==> config.mk <==
export PLATFORM = asap7
export DESIGN_NAME = amplitude_detector
export DESIGN_NICKNAME = d
export VERILOG_FILES = /design/src/rtl/amplitude_detector.sv
export SDC_FILE = /design/constraint.sdc
export NUM_CORES = 1
export LEC_CHECK = 0
export ABC_AREA = 1
export BUFFER_PORTS_ARGS = -buffer_cell BUFx3_ASAP7_75t_R
export CORE_MARGIN = 1.5
export CORE_UTILIZATION = 25
export CORNER = BC
export CTS_CLUSTER_SIZE = 8
export DETAILED_ROUTE_END_ITERATION = 10
export GPL_ROUTABILITY_DRIVEN = 0
export PLACE_DENSITY_LB_ADDON = 0.25
export SLEW_MARGIN = 20
export SYNTH_ARGS = -nofsm -noshare
export SYNTH_HDL_FRONTEND = slang
export SYNTH_SLANG_ARGS = --single-unit
==> constraint.sdc <==
# times in ps, capacitances in fF
create_clock -name clk -period 420 [get_ports clk]
set_input_delay 21 -clock clk [delete_from_list [all_inputs] [get_ports clk]]
set_output_delay 21 -clock clk [all_outputs]
set_load 2 [all_outputs]
==> src/rtl/amplitude_detector.sv <==
// amplitude_detector: measures max, min and peak-to-peak over a window of valid
// samples and decodes the amplitude shift that produced the stream.
module amplitude_detector #(
  parameter int WINDOW = 256,
  parameter int CNT_W  = 9
) (
  input  logic       clk,
  input  logic       rst,
  input  logic       start,
  input  logic       sample_valid,
  input  logic [7:0] data_in,
  output logic       busy,
  output logic       done,
  output logic [7:0] peak_out,
  output logic [7:0] min_out,
  output logic [7:0] ptp_out,
  output logic [1:0] amp_sel_out
);

  typedef enum logic [1:0] {
    IDLE    = 2'd0,
    MEASURE = 2'd1,
    REPORT  = 2'd2
  } state_t;

  localparam logic [CNT_W-1:0] LAST_CNT = CNT_W'(WINDOW - 1);

  state_t           state_r;
  state_t           next_state_s;
  logic             accept_s;
  logic [7:0]       max_r;
  logic [7:0]       min_r;
  logic [CNT_W-1:0] count_r;

  // Each right shift halves full scale, so the highest set bit of max names the shift.
  function automatic logic [1:0] decode_amp(input logic [7:0] mx);
    logic [1:0] sel;
    if (mx[7]) begin
      sel = 2'b00;
    end else if (mx[6]) begin
      sel = 2'b01;
    end else if (mx[5]) begin
      sel = 2'b10;
    end else begin
      sel = 2'b11;
    end
    return sel;
  endfunction

  assign busy = (state_r != IDLE);

  // State register.
  always_ff @(posedge clk) begin
    if (rst) begin
      state_r <= IDLE;
    end else begin
      state_r <= next_state_s;
    end
  end

  // Next-state selection; the window closes on the WINDOW-th accepted sample.
  always_comb begin
    next_state_s = state_r;
    accept_s     = sample_valid && (state_r == MEASURE);
    case (state_r)
      IDLE: begin
        if (start) begin
          next_state_s = MEASURE;
        end else begin
          next_state_s = IDLE;
        end
      end
      MEASURE: begin
        if (accept_s && (count_r == LAST_CNT)) begin
          next_state_s = REPORT;
        end else begin
          next_state_s = MEASURE;
        end
      end
      REPORT:  next_state_s = IDLE;
      default: next_state_s = IDLE;
    endcase
  end

  // Running extremes, sample count and the registered result outputs.
  always_ff @(posedge clk) begin
    if (rst) begin
      max_r       <= 8'h00;
      min_r       <= 8'hFF;
      count_r     <= '0;
      done        <= 1'b0;
      peak_out    <= 8'h00;
      min_out     <= 8'h00;
      ptp_out     <= 8'h00;
      amp_sel_out <= 2'b11;
    end else begin
      done <= 1'b0;
      case (state_r)
        IDLE: begin
          if (start) begin
            max_r   <= 8'h00;
            min_r   <= 8'hFF;
            count_r <= '0;
          end
        end
        MEASURE: begin
          if (accept_s) begin
            if (data_in > max_r) max_r <= data_in;
            if (data_in < min_r) min_r <= data_in;
            count_r <= count_r + CNT_W'(1);
          end
        end
        REPORT: begin
          // At least one sample was taken, so max_r >= min_r here.
          peak_out    <= max_r;
          min_out     <= min_r;
          ptp_out     <= max_r - min_r;
          amp_sel_out <= decode_amp(max_r);
          done        <= 1'b1;
        end
        default: begin
          count_r <= '0;
        end
      endcase
    end
  end

endmodule
==> metrics.md, run 1 <==
| Metric | Value |
|---|---|
| Uppermost routed layer | M5 |
| Switching portion of total power | a little under a third |
| Die ar. | 292.5 sq um |
| Hold_sp | rst |
| FFs w/ async S/R, synth | 0% |
| # IOs | 40 |
| Final WS setup | 128.1 ps |
| Largest net degree at the start of global routing | 33 |
| Synth Register Bits | 54 |
| Cts repair resizes | 0 |
| Largest family of logic cells by synthesized area | compound AO/OA/AOI/OAI gates |
| Leakage power | 36.60 nW |
| Initial Util | approximately 26% |
| DRT M2 WL | 460 um |
| Ys Warns | 1 |
| Worst vdd ir | 2.658 mV |
| Initial DRC Count | 40 |
| Inserted Clock Buffers | 5 |
| Most common cell in the synthesized netlist | INVx1 |
| Crit Path Class | register to register |
| Synth top area share | 31.66% |
| Total Routing Usage GR | under 10% |
| Vias in the first global route | 3070 |
| Period utilization | 69.51% |
| WP buf/inv | 2 |
| Post-route cell area | between 50 and 60 sq um |
| Reg2Reg Launch Point | state_r[0] |
| Outcome | finished clean |
| Hold Crit Depth | 2 |
| CP startpoint | state_r[0] |
| Rows | 51 |
| Synth area leader | DFFHQNx1 |
| Filler instances | ~930 |
| R2r setup slk | roughly 130 ps |
| RSZ-0062 raised after global routing | no |
| Pwr per Cell Area | 8028 nW/um^2 |
| CP Launch Type | register |
| Crit path time final | 291.9 ps |
| CP Depth | 5 |
| Synth cell count leaders | INVx1 (65), DFFHQNx1 (54), NAND2x1 (44), OA21x2 (44), AOI21x1 (28) |
| Worst clock skew | slightly above 3 ps |
| Global-route wire length before repair | roughly 1600 um |
| Delay-heaviest family, CP | buffers and inverters |
| DP HPWL | between 800 and 900 um |
| Layout cell share with drive strength beyond 1 | 32.32% |
| XOR/XNOR Fraction of Synth Area | 5.600% |
| Clock Tree Buf Depth | 2 |
| Area occupied by multi-input gates | 28.20 sq um |
| Final hold vios | 0 |
| Max_cap viols | 0 |
| Post-synthesis average cell area | 0.1234 sq um |
| Post-route ant nets | 0 |
| Final std cells w/o fill | 529 |
| Final setup viols | 0 |
| Setup crit end kind | register |
| Core area | just under 200 sq um |
| Crit-path max cell delay | 80 ps |
| DR WL M3 | 495 um |
| R2R depth | 5 |
| Seq/Total Area, Yosys | 31.66% |
| Synth unique cells | 33 |
| Wire length on M4 | between 50 and 60 um |
| Max Fanout on Critical Path | 25 |
| Main synth FF type | DFFHQNx1 |
| Clk root buf | BUFx4 |
| DRT Pass-1 Iters | 4 |
| Drt wl/cell | between 1.5 and 2 um |
| Grt ovf | 0 |
| TNS Setup | 0 ps |
| Area Overhead vs Synth | 10.35% |
| Vias | 3246 |
| Worst EP arrival | 327 ps |
| Sequential power share | a little under half |
| Hold buffer count at CTS | 0 |
| Combinational group share of total power | between 20% and 30% |
| Worst rel slew slack | 46.18% |
| Area contributors post-synth | DFFHQNx1 (32%), OA21x2 (9.0%), NAND2x1 (7.7%) |
| H-tree levels | 2 |
| Clock latency on the worst-skew pair | between 40 and 50 ps |
| Post-Syn Instances | between 400 and 500 |
| Required @ worst endpoint | 455 ps |
| Psw | 0.1362 mW |
| Die Height | 17.10 um |
| # diodes | 0 |
| Post-CTS Setup Bufs | 0 |
| Max Slew Vio Count | 0 |
| Cells after DPL | approximately 520 |
| Post-synthesis simple-gate area fraction | 22.60% |
| Int Power | 0.3043 mW |
| Worst-path cell chain | INVx4 -> NOR2x1 -> INVx1 -> AO21x1 -> AOI21x1 |
| Adder-Cell Fraction of Synth Area | 2.287% |
| Cell Area, Synth | 49.73 sq um |
| CTS sink cnt | 54 |
| DRC violations left | 0 |
| Placed Area | around 54 sq um |
| Compound-Gate Fraction of Synth Area | 26.21% |
| Sequential cell area | around 16 sq um |
| Vias per inst | 6.136 |
| Clock-pin transition on the worst setup and hold timing paths | 24 ps |
| Clock network fraction of design power | 31.3% |
| # nets final | about 440 |
| Port Buffers | 39 |
| Final Routed Wirelength | 1042 um |
| Hold WC Path Type | input port to register |
| Slowest cell on the critical path | INVx1 |
| Setup WS pre-CTS | 128.3 ps |
| Fmax | 3425 MHz |
| Die X | 17.10 um |
| Syn nets | 418 |
| Worst-Margin Slew | 172.2 ps |
| CTS tree | done |
==> path summary, 6_finish.rpt <==
check,to
worst max-delay path,ptp_out[7]
worst min-delay path,max_r[0]
worst max register to register,ptp_out[7]
worst min register to register,count_r[1]
==> power by group through the flow <==
stage	clock network, mW	logic [mW]	registers (mW)
2_1_floorplan	0	0.0910	0.212
3_3_place_gp	0	0.0960	0.215
3_5_place_dp	0	0.0962	0.216
4_1_cts	0.140	0.0964	0.208
5_1_grt	0.145	0.101	0.208
6_report	0.138	0.0954	0.207
==> layer usage <==
layer / GRT usage (%) / up-vias
M3: 8.602 / 106
M1: - / 1310
M2: 9.989 / 1801
M6: 0 / 0
M5: 1.299 / 0
M4: 1.207 / 29
M7: 0 / -
==> layout make-up <==
cell class	instances	area share [%]
multi-input cells	254	51.38
repair buffers	39	6.217
clock buffers	7	1.939
inverters	72	6.137
well taps	102	5.420
clock inverters	1	0.2125
flip-flops and latches	54	28.69
==> metrics by stage <==
| stage | power (mW) | hold slack, ps | util [%] |
|---|---|---|---|
| 6_report | 0.4406 | 3.070 | 28.39 |
| 5_1_grt | 0.4531 | 4.112 | 28.39 |
| 4_1_cts | 0.4438 | 2.348 | 28.39 |
| 3_5_place_dp | 0.3118 | 41.09 | 27.78 |
| 3_3_place_gp | 0.3114 | 40.61 | 27.78 |
| 2_1_floorplan | 0.3031 | 38.00 | - |
==> cells by family (layout without fill, tap and decap cells) <==
kind of cell               after synthesis  after routing
AOI/OAI and AO/OA                      118            118
xor gates and xnor gates                17             17
adders and majority gates                7              7
buffers and inverters                   95            119
DFF                                     54             54
and+or+nand+nor                        112            112
==> cell usage in the layout (no fill, tap or decap) <==
master,synthesis,layout
XNOR2x2,3,3
INVx4,1,1
MAJx2,4,4
XNOR2x1,4,4
AO21x1,10,10
XOR2x2,10,10
NAND3x1,9,9
INVx2,5,5
NOR2x1,21,21
AND3x1,17,17
INVx8,1,1
AND3x2,1,1
OAI22x1,2,2
AND3x4,1,1
INVx6,0,1
DFFHQNx1,54,54
OA21x2,44,44
AND2x4,1,1
AOI211x1,1,1
OA211x2,3,3
AOI21x1,28,28
OR2x2,4,4
OAI21x1,27,27
BUFx3,1,39
NOR2x2,5,5
BUFx4,0,5
BUFx24,0,1
FAx1,3,3
NAND2x2,4,4
AO221x1,3,3
NAND2x1,44,44
BUFx4f,0,1
INVx1,65,65
AND2x2,4,4
NOR3x1,1,1
==> worst reg2reg max path: stages, from the launching register on <==
cell and delay (ps):
DFFHQNx1 68, INVx4 22, NOR2x1 58, INVx1 84, AO21x1 41, AOI21x1 10
==> sequential cells by signal (all words and copies together), names as in the netlist <==
| signal | cells |
|---|---|
| count_r | 9 |
| max_r | 8 |
| min_out | 8 |
| min_r | 8 |
| peak_out | 8 |
| ptp_out | 8 |
| amp_sel_out | 2 |
| state_r | 2 |
| done | 1 |
No activity file was read; power rests on OpenSTA's default activity.
==> run 2: changes to the inputs <==
Clock period 420 ps to 277 ps, I/O delays scaled along.
==> run 2 against run 1 <==
  * Design area increased by 2.2%
  * Flip-flop and latch count is the same
  * Utilization is 0.63 points higher
  * Setup slack worse by 100 ps
  * First-iteration DRC count increased by 50%
  * Largest power group unchanged
  * Wire length is 0.58% higher
  * Combinational power rose by 57%
  * Count of clock-buffer cells in the layout up 1
==> metrics.md, run 2 (synthesis gave the netlist of run 1 again) <==
| Metric | Value |
|---|---|
| Clock latency on the worst-skew pair | 45 ps (about the same) |
| Initial Util | 25.72% (unchanged) |
| Filler instances | 901 (-2.6%) |
| Placed Area | 54.37 sq um (+1.2%) |
| Final std cells w/o fill | 542 (+2.5%) |
| CTS sink cnt | 54 (unchanged) |
| CTS tree | done |
| Die ar. | 292.5 sq um (unchanged) |
| Worst EP arrival | 287 ps (-40 ps) |
| DRT Pass-1 Iters | 3 (-1) |
| Worst vdd ir | 3.270 mV (+23%) |
| Largest Register | count_r |
| Max Slew Vio Count | 0 (unchanged) |
| Initial DRC Count | 60 (+50%) |
| Largest net degree at the start of global routing | 23 (-30%) |
| Clock Tree Buf Depth | 2 (unchanged) |
| Slowest cell on the critical path | DFFHQNx1 |
| Final WS setup | 28.13 ps (-99.92 ps) |
| Post-route cell area | 56.10 sq um (+2.2%) |
| Die Height | 17.10 um (unchanged) |
| Max_cap viols | 0 (unchanged) |
| Worst hold slack | 1.280 ps (-1.790 ps) |
| Delay-heaviest family, CP | adder cells |
| Worst-path cell chain | INVx1 -> NOR2x1 -> FAx1 -> INVx1 -> FAx1 -> INVx1 -> FAx1 -> AO221x1 -> OAI21x1 -> XOR2x2 -> OA21x2 |
| # IOs | 40 (unchanged) |
| Inserted Clock Buffers | 5 (unchanged) |
| WP buf/inv | 3 (+1) |
| # nets final | 454 (+2.9%) |
| TNS Setup | 0 ps (unchanged) |
| Period utilization | 89.84% (+20 points) |
| Crit Path Class | register to register |
| Clk root buf | BUFx4 |
| Fmax | 4018 MHz (+17%) |
| Hold WC Path Type | input port to register |
| Setup WS pre-CTS | 26.50 ps (-101.8 ps) |
| Crit-path max cell delay | 40 ps (-40 ps) |
| R2R depth | 11 (+6) |
| Cells after DPL | 528 (+1.3%) |
| Post-CTS Setup Bufs | 0 (unchanged) |
| Area Overhead vs Synth | 12.81% |
| Worst rel slew slack | 72.84% (+27 points) |
| Rows | 51 (unchanged) |
| Worst clock skew | 2.966 ps (-0.07697 ps) |
| Vias | 3235 (-0.34%) |
| Port Buffers | 39 (unchanged) |
| Max Fanout on Critical Path | 3 (-88%) |
| Vias in the first global route | 3073 (+0.098%) |
| Most common cell after layout, fill and taps aside | INVx1 |
| DRC violations left | 0 (unchanged) |
| Final hold vios | 0 (unchanged) |
| Leakage power | 37.76 nW (+3.2%) |
| Drt wl/cell | 1.934 um (-1.8%) |
| Die X | 17.10 um (unchanged) |
| Vias per inst | 5.969 (-2.7%) |
| Required @ worst endpoint | 315 ps (-140 ps) |
| Crit path time final | 248.9 ps (-43.08 ps) |
| Grt ovf | 0 (unchanged) |
| Final setup viols | 0 (unchanged) |
| Post-route ant nets | 0 (unchanged) |
| RSZ-0062 raised after global routing | no |
| Final Routed Wirelength | 1048 um (+0.58%) |
| Total Routing Usage GR | 4.407% (+0.058 points) |
| CP Launch Type | register |
| Global-route wire length before repair | 1651 um (+0.61%) |
| Layout cell share with drive strength beyond 1 | 34.32% (+2.0 points) |
| Worst-Margin Slew | 86.90 ps (-85.32 ps) |
| Hold Crit Depth | 4 (+2) |
| Core area | 193.3 sq um (unchanged) |
| Most frequent cells in the layout | INVx1 (65), DFFHQNx1 (54), BUFx3 (45) |
| Outcome | finished clean |
| Pwr per Cell Area | 12270 nW/um^2 (+53%) |
| Setup crit end kind | register |
| H-tree levels | 2 (unchanged) |
| CP Depth | 11 (+6) |
| DP HPWL | 824.2 um (+1.3%) |
| Max reg flops | 9 (unchanged) |
| Clock-pin transition on the worst setup and hold timing paths | 23 ps (about the same) |
| # diodes | 0 (unchanged) |
-- run 2: cell count changes in the layout (fill, tap and decap cells not counted), sizes merged --
| cell | before | now |
|---|---|---|
| INV | 73 | 72 |
| BUF | 46 | 60 |
-- run 2: stage by stage --
step,utilization (%),power (mW)
2_1_floorplan,-,0.4595
3_3_place_gp,28.12,0.4745
3_5_place_dp,28.12,0.4754
4_1_cts,29.02,0.6943
5_1_grt,29.02,0.7102
6_report,29.02,0.6882
-- run 2: what timing repair did --
item / in CTS / in global routing
hold endpoints to repair: 19 / 0
hold buffers: 6 / 0
gates resized for setup: 0 / 0
-- run 2: area by class of cell --
| cell class | instances | area, sq um | area share, % |
|---|---|---|---|
| Clock buffer | 8 | 1.298 | 2.313 |
| Multi-Input combinational cell | 254 | 28.20 | 50.26 |
| Timing Repair Buffer | 52 | 4.520 | 8.056 |
| Tap cell | 102 | 2.974 | 5.301 |
| Sequential cell | 54 | 15.75 | 28.07 |
| Inverter | 72 | 3.368 | 6.003 |
-- run 2: worst paths after layout --
check                  start          to  slack, ps
setup reg to reg    max_r[0]  ptp_out[6]         28
setup / recovery    max_r[0]  ptp_out[6]         28
hold reg to reg   count_r[1]  count_r[1]         42
hold / removal    data_in[4]    max_r[4]          1
-- run 2: worst reg2reg max path, stage delays in order, from the launching register on --
cell and delay, ps:
DFFHQNx1 40, INVx1 16, NOR2x1 13, FAx1 18
INVx1 12, FAx1 25, INVx1 15, FAx1 24
AO221x1 28, OAI21x1 10, XOR2x2 25, OA21x2 15
-- run 2: metal layers --
metal  track usage [%]  vias to the layer above  wire [um]
M6                   0                        0          0
M7                   0                        -          0
M1                   -                     1335          -
M4               1.391                       26         64
M3               8.201                      130        485
M2               10.62                     1744        470
M5               1.271                        0         28
-- run 2: report_power, final --
| group | leakage, nW | switching (mW) | internal, mW |
|---|---|---|---|
| Clock | 1.15 | 0.100 | 0.125 |
| Sequential | 8.57 | 0.0114 | 0.302 |
| Combinational | 28.0 | 0.0907 | 0.0594 |
| Total | 37.8 | 0.202 | 0.486 |
==> run 3: changes to the inputs <==
Clock period 277 ps to 265 ps, I/O delays scaled along.
==> run 3 against run 2 <==
  * Cell count increased by 0.37%
  * Design area decreased by 0.13%
  * Non-clock buffer count rose by 2
  * Sequential power up 4%
==> metrics.md, run 3 (synthesis gave the netlist of run 1 again) <==
| Metric | Value |
|---|---|
| Outcome | finished clean |
| Clock Tree Buf Depth | 2 (unchanged) |
| Worst-Margin Slew | 80.13 ps (-6.774 ps) |
| Fmax | 4078 MHz (+1.5%) |
| Final core utilization | 28.98% (-0.038 points) |
| # nets final | 456 (+0.44%) |
| Hold Crit Depth | 4 (unchanged) |
| Vias | 3236 (+0.031%) |
| Most frequent cells in the layout | INVx1 (65), DFFHQNx1 (54), BUFx3 (50) |
| DP HPWL | 831.8 um (+0.92%) |
| Die ar. | 292.5 sq um (unchanged) |
| CTS sink cnt | 54 (unchanged) |
| CP Launch Type | register |
| Cts repair resizes | 0 (unchanged) |
| Setup WS pre-CTS | 15.68 ps (-10.81 ps) |
| RSZ-0062 raised after global routing | no |
| Largest Register | count_r |
| H-tree levels | 2 (unchanged) |
| Worst rel slew slack | 74.96% (+2.1 points) |
| Max Fanout on Critical Path | 3 (unchanged) |
| Final Routed Wirelength | 1047 um (about the same) |
| Final setup viols | 0 (unchanged) |
| Port Buffers | 39 (unchanged) |
| Most common cell after layout, fill and taps aside | INVx1 |
| Grt ovf | 0 (unchanged) |
| Leakage power | 37.99 nW (+0.61%) |
| Post-route cell area | 56.03 sq um (-0.13%) |
| Final std cells w/o fill | 544 (+0.37%) |
| Pwr per Cell Area | 11960 nW/um^2 (-2.5%) |
| Die X | 17.10 um (unchanged) |
| Vias per inst | 5.949 (-0.34%) |
| Global-route wire length before repair | 1637 um (-0.85%) |
| Max_cap viols | 0 (unchanged) |
| Drt wl/cell | 1.925 um (-0.46%) |
| DRC violations left | 0 (unchanged) |
| Initial Util | 25.72% (unchanged) |
| Area Overhead vs Synth | 12.67% |
| Power after layout | 0.6700 mW (-2.6%) |
| # IOs | 40 (unchanged) |
| Vias in the first global route | 3065 (-0.26%) |
| Largest net degree at the start of global routing | 23 (unchanged) |
| R2R depth | 11 (unchanged) |
| Crit path time final | 245.2 ps (-3.644 ps) |
| Initial DRC Count | 38 (-37%) |
| Rows | 51 (unchanged) |
| DRT Pass-1 Iters | 4 (+1) |
| Final hold vios | 0 (unchanged) |
| Crit Path Class | register to register |
| Clk root buf | BUFx4 |
| Cells after DPL | 534 (+1.1%) |
| Max Slew Vio Count | 0 (unchanged) |
| Inserted Clock Buffers | 5 (unchanged) |
| Setup crit end kind | register |
| Worst clock skew | 2.993 ps (+0.02663 ps) |
| Worst vdd ir | 2.779 mV (-15%) |
| Hold WC Path Type | input port to register |
| CTS tree | done |
| Clock latency on the worst-skew pair | 44 ps (about the same) |
| Placed Area | 54.95 sq um (+1.1%) |
| TNS Setup | 0 ps (unchanged) |
| Required @ worst endpoint | 303 ps (-12 ps) |
| Die Height | 17.10 um (unchanged) |
| Period utilization | 92.54% (+2.7 points) |
| Layout cell share with drive strength beyond 1 | 34.62% (+0.30 points) |
| # diodes | 0 (unchanged) |
| Final WS setup | 19.78 ps (-8.356 ps) |
| Clock-pin transition on the worst setup and hold timing paths | 21 ps (-2 ps) |
| Total Routing Usage GR | 4.347% (-0.060 points) |
| Worst EP arrival | 283 ps (-4 ps) |
| Max reg flops | 9 (unchanged) |
| Core area | 193.3 sq um (unchanged) |
| Post-route ant nets | 0 (unchanged) |
| Worst hold slack | 1.541 ps (+0.2614 ps) |
-- run 3: cell types whose count changed in the layout (fill, tap and decap cells not counted) --
cell and change:
BUFx6f +1, BUFx2 -3, BUFx3 +5, BUFx24 -1
-- run 3: critical path, cell delays in order (launching register included) --
cell and delay (ps):
DFFHQNx1 40, INVx1 16, NOR2x1 13, FAx1 17, INVx1 12, FAx1 24
INVx1 14, FAx1 24, AO221x1 28, OAI21x1 10, XOR2x2 25, OA21x2 15
-- run 3: final cells by class --
type | instances | area (sq um)
well taps | 102 | 2.974
inverters | 72 | 3.368
clock buffers | 8 | 0.9331
multi-input cells | 254 | 28.20
repair buffers | 54 | 4.811
flip-flops and latches | 54 | 15.75
fillers | 896 | 137.3
-- run 3: worst paths after layout --
check | start | endpoint | slack [ps]
min reg2reg | count_r[1] | count_r[1] | 42
max | max_r[0] | ptp_out[6] | 20
min | data_in[0] | max_r[0] | 2
max reg2reg | max_r[0] | ptp_out[6] | 20
-- run 3: power by group --
group	leakage, nW	switching, mW	internal, mW
logic	28.7	0.0970	0.0631
clock network	0.739	0.0996	0.0850
registers	8.57	0.00971	0.316
total	38.0	0.206	0.464
-- run 3: metal layers --
metal  up-vias  global-route usage, %  wire length (um)
M6           0                      0                 0
M7           -                      0                 0
M2        1768                  10.16               466
M3         104                  8.431               497
M5           0                  1.190                25
M4          25                  1.325                57
M1        1339                      -                 -
-- run 3: timing repair --
item | 4_1_cts | 5_1_grt
hold endpoints to repair | 2 | 0
hold buffers | 2 | 0
setup buffers | 0 | 0
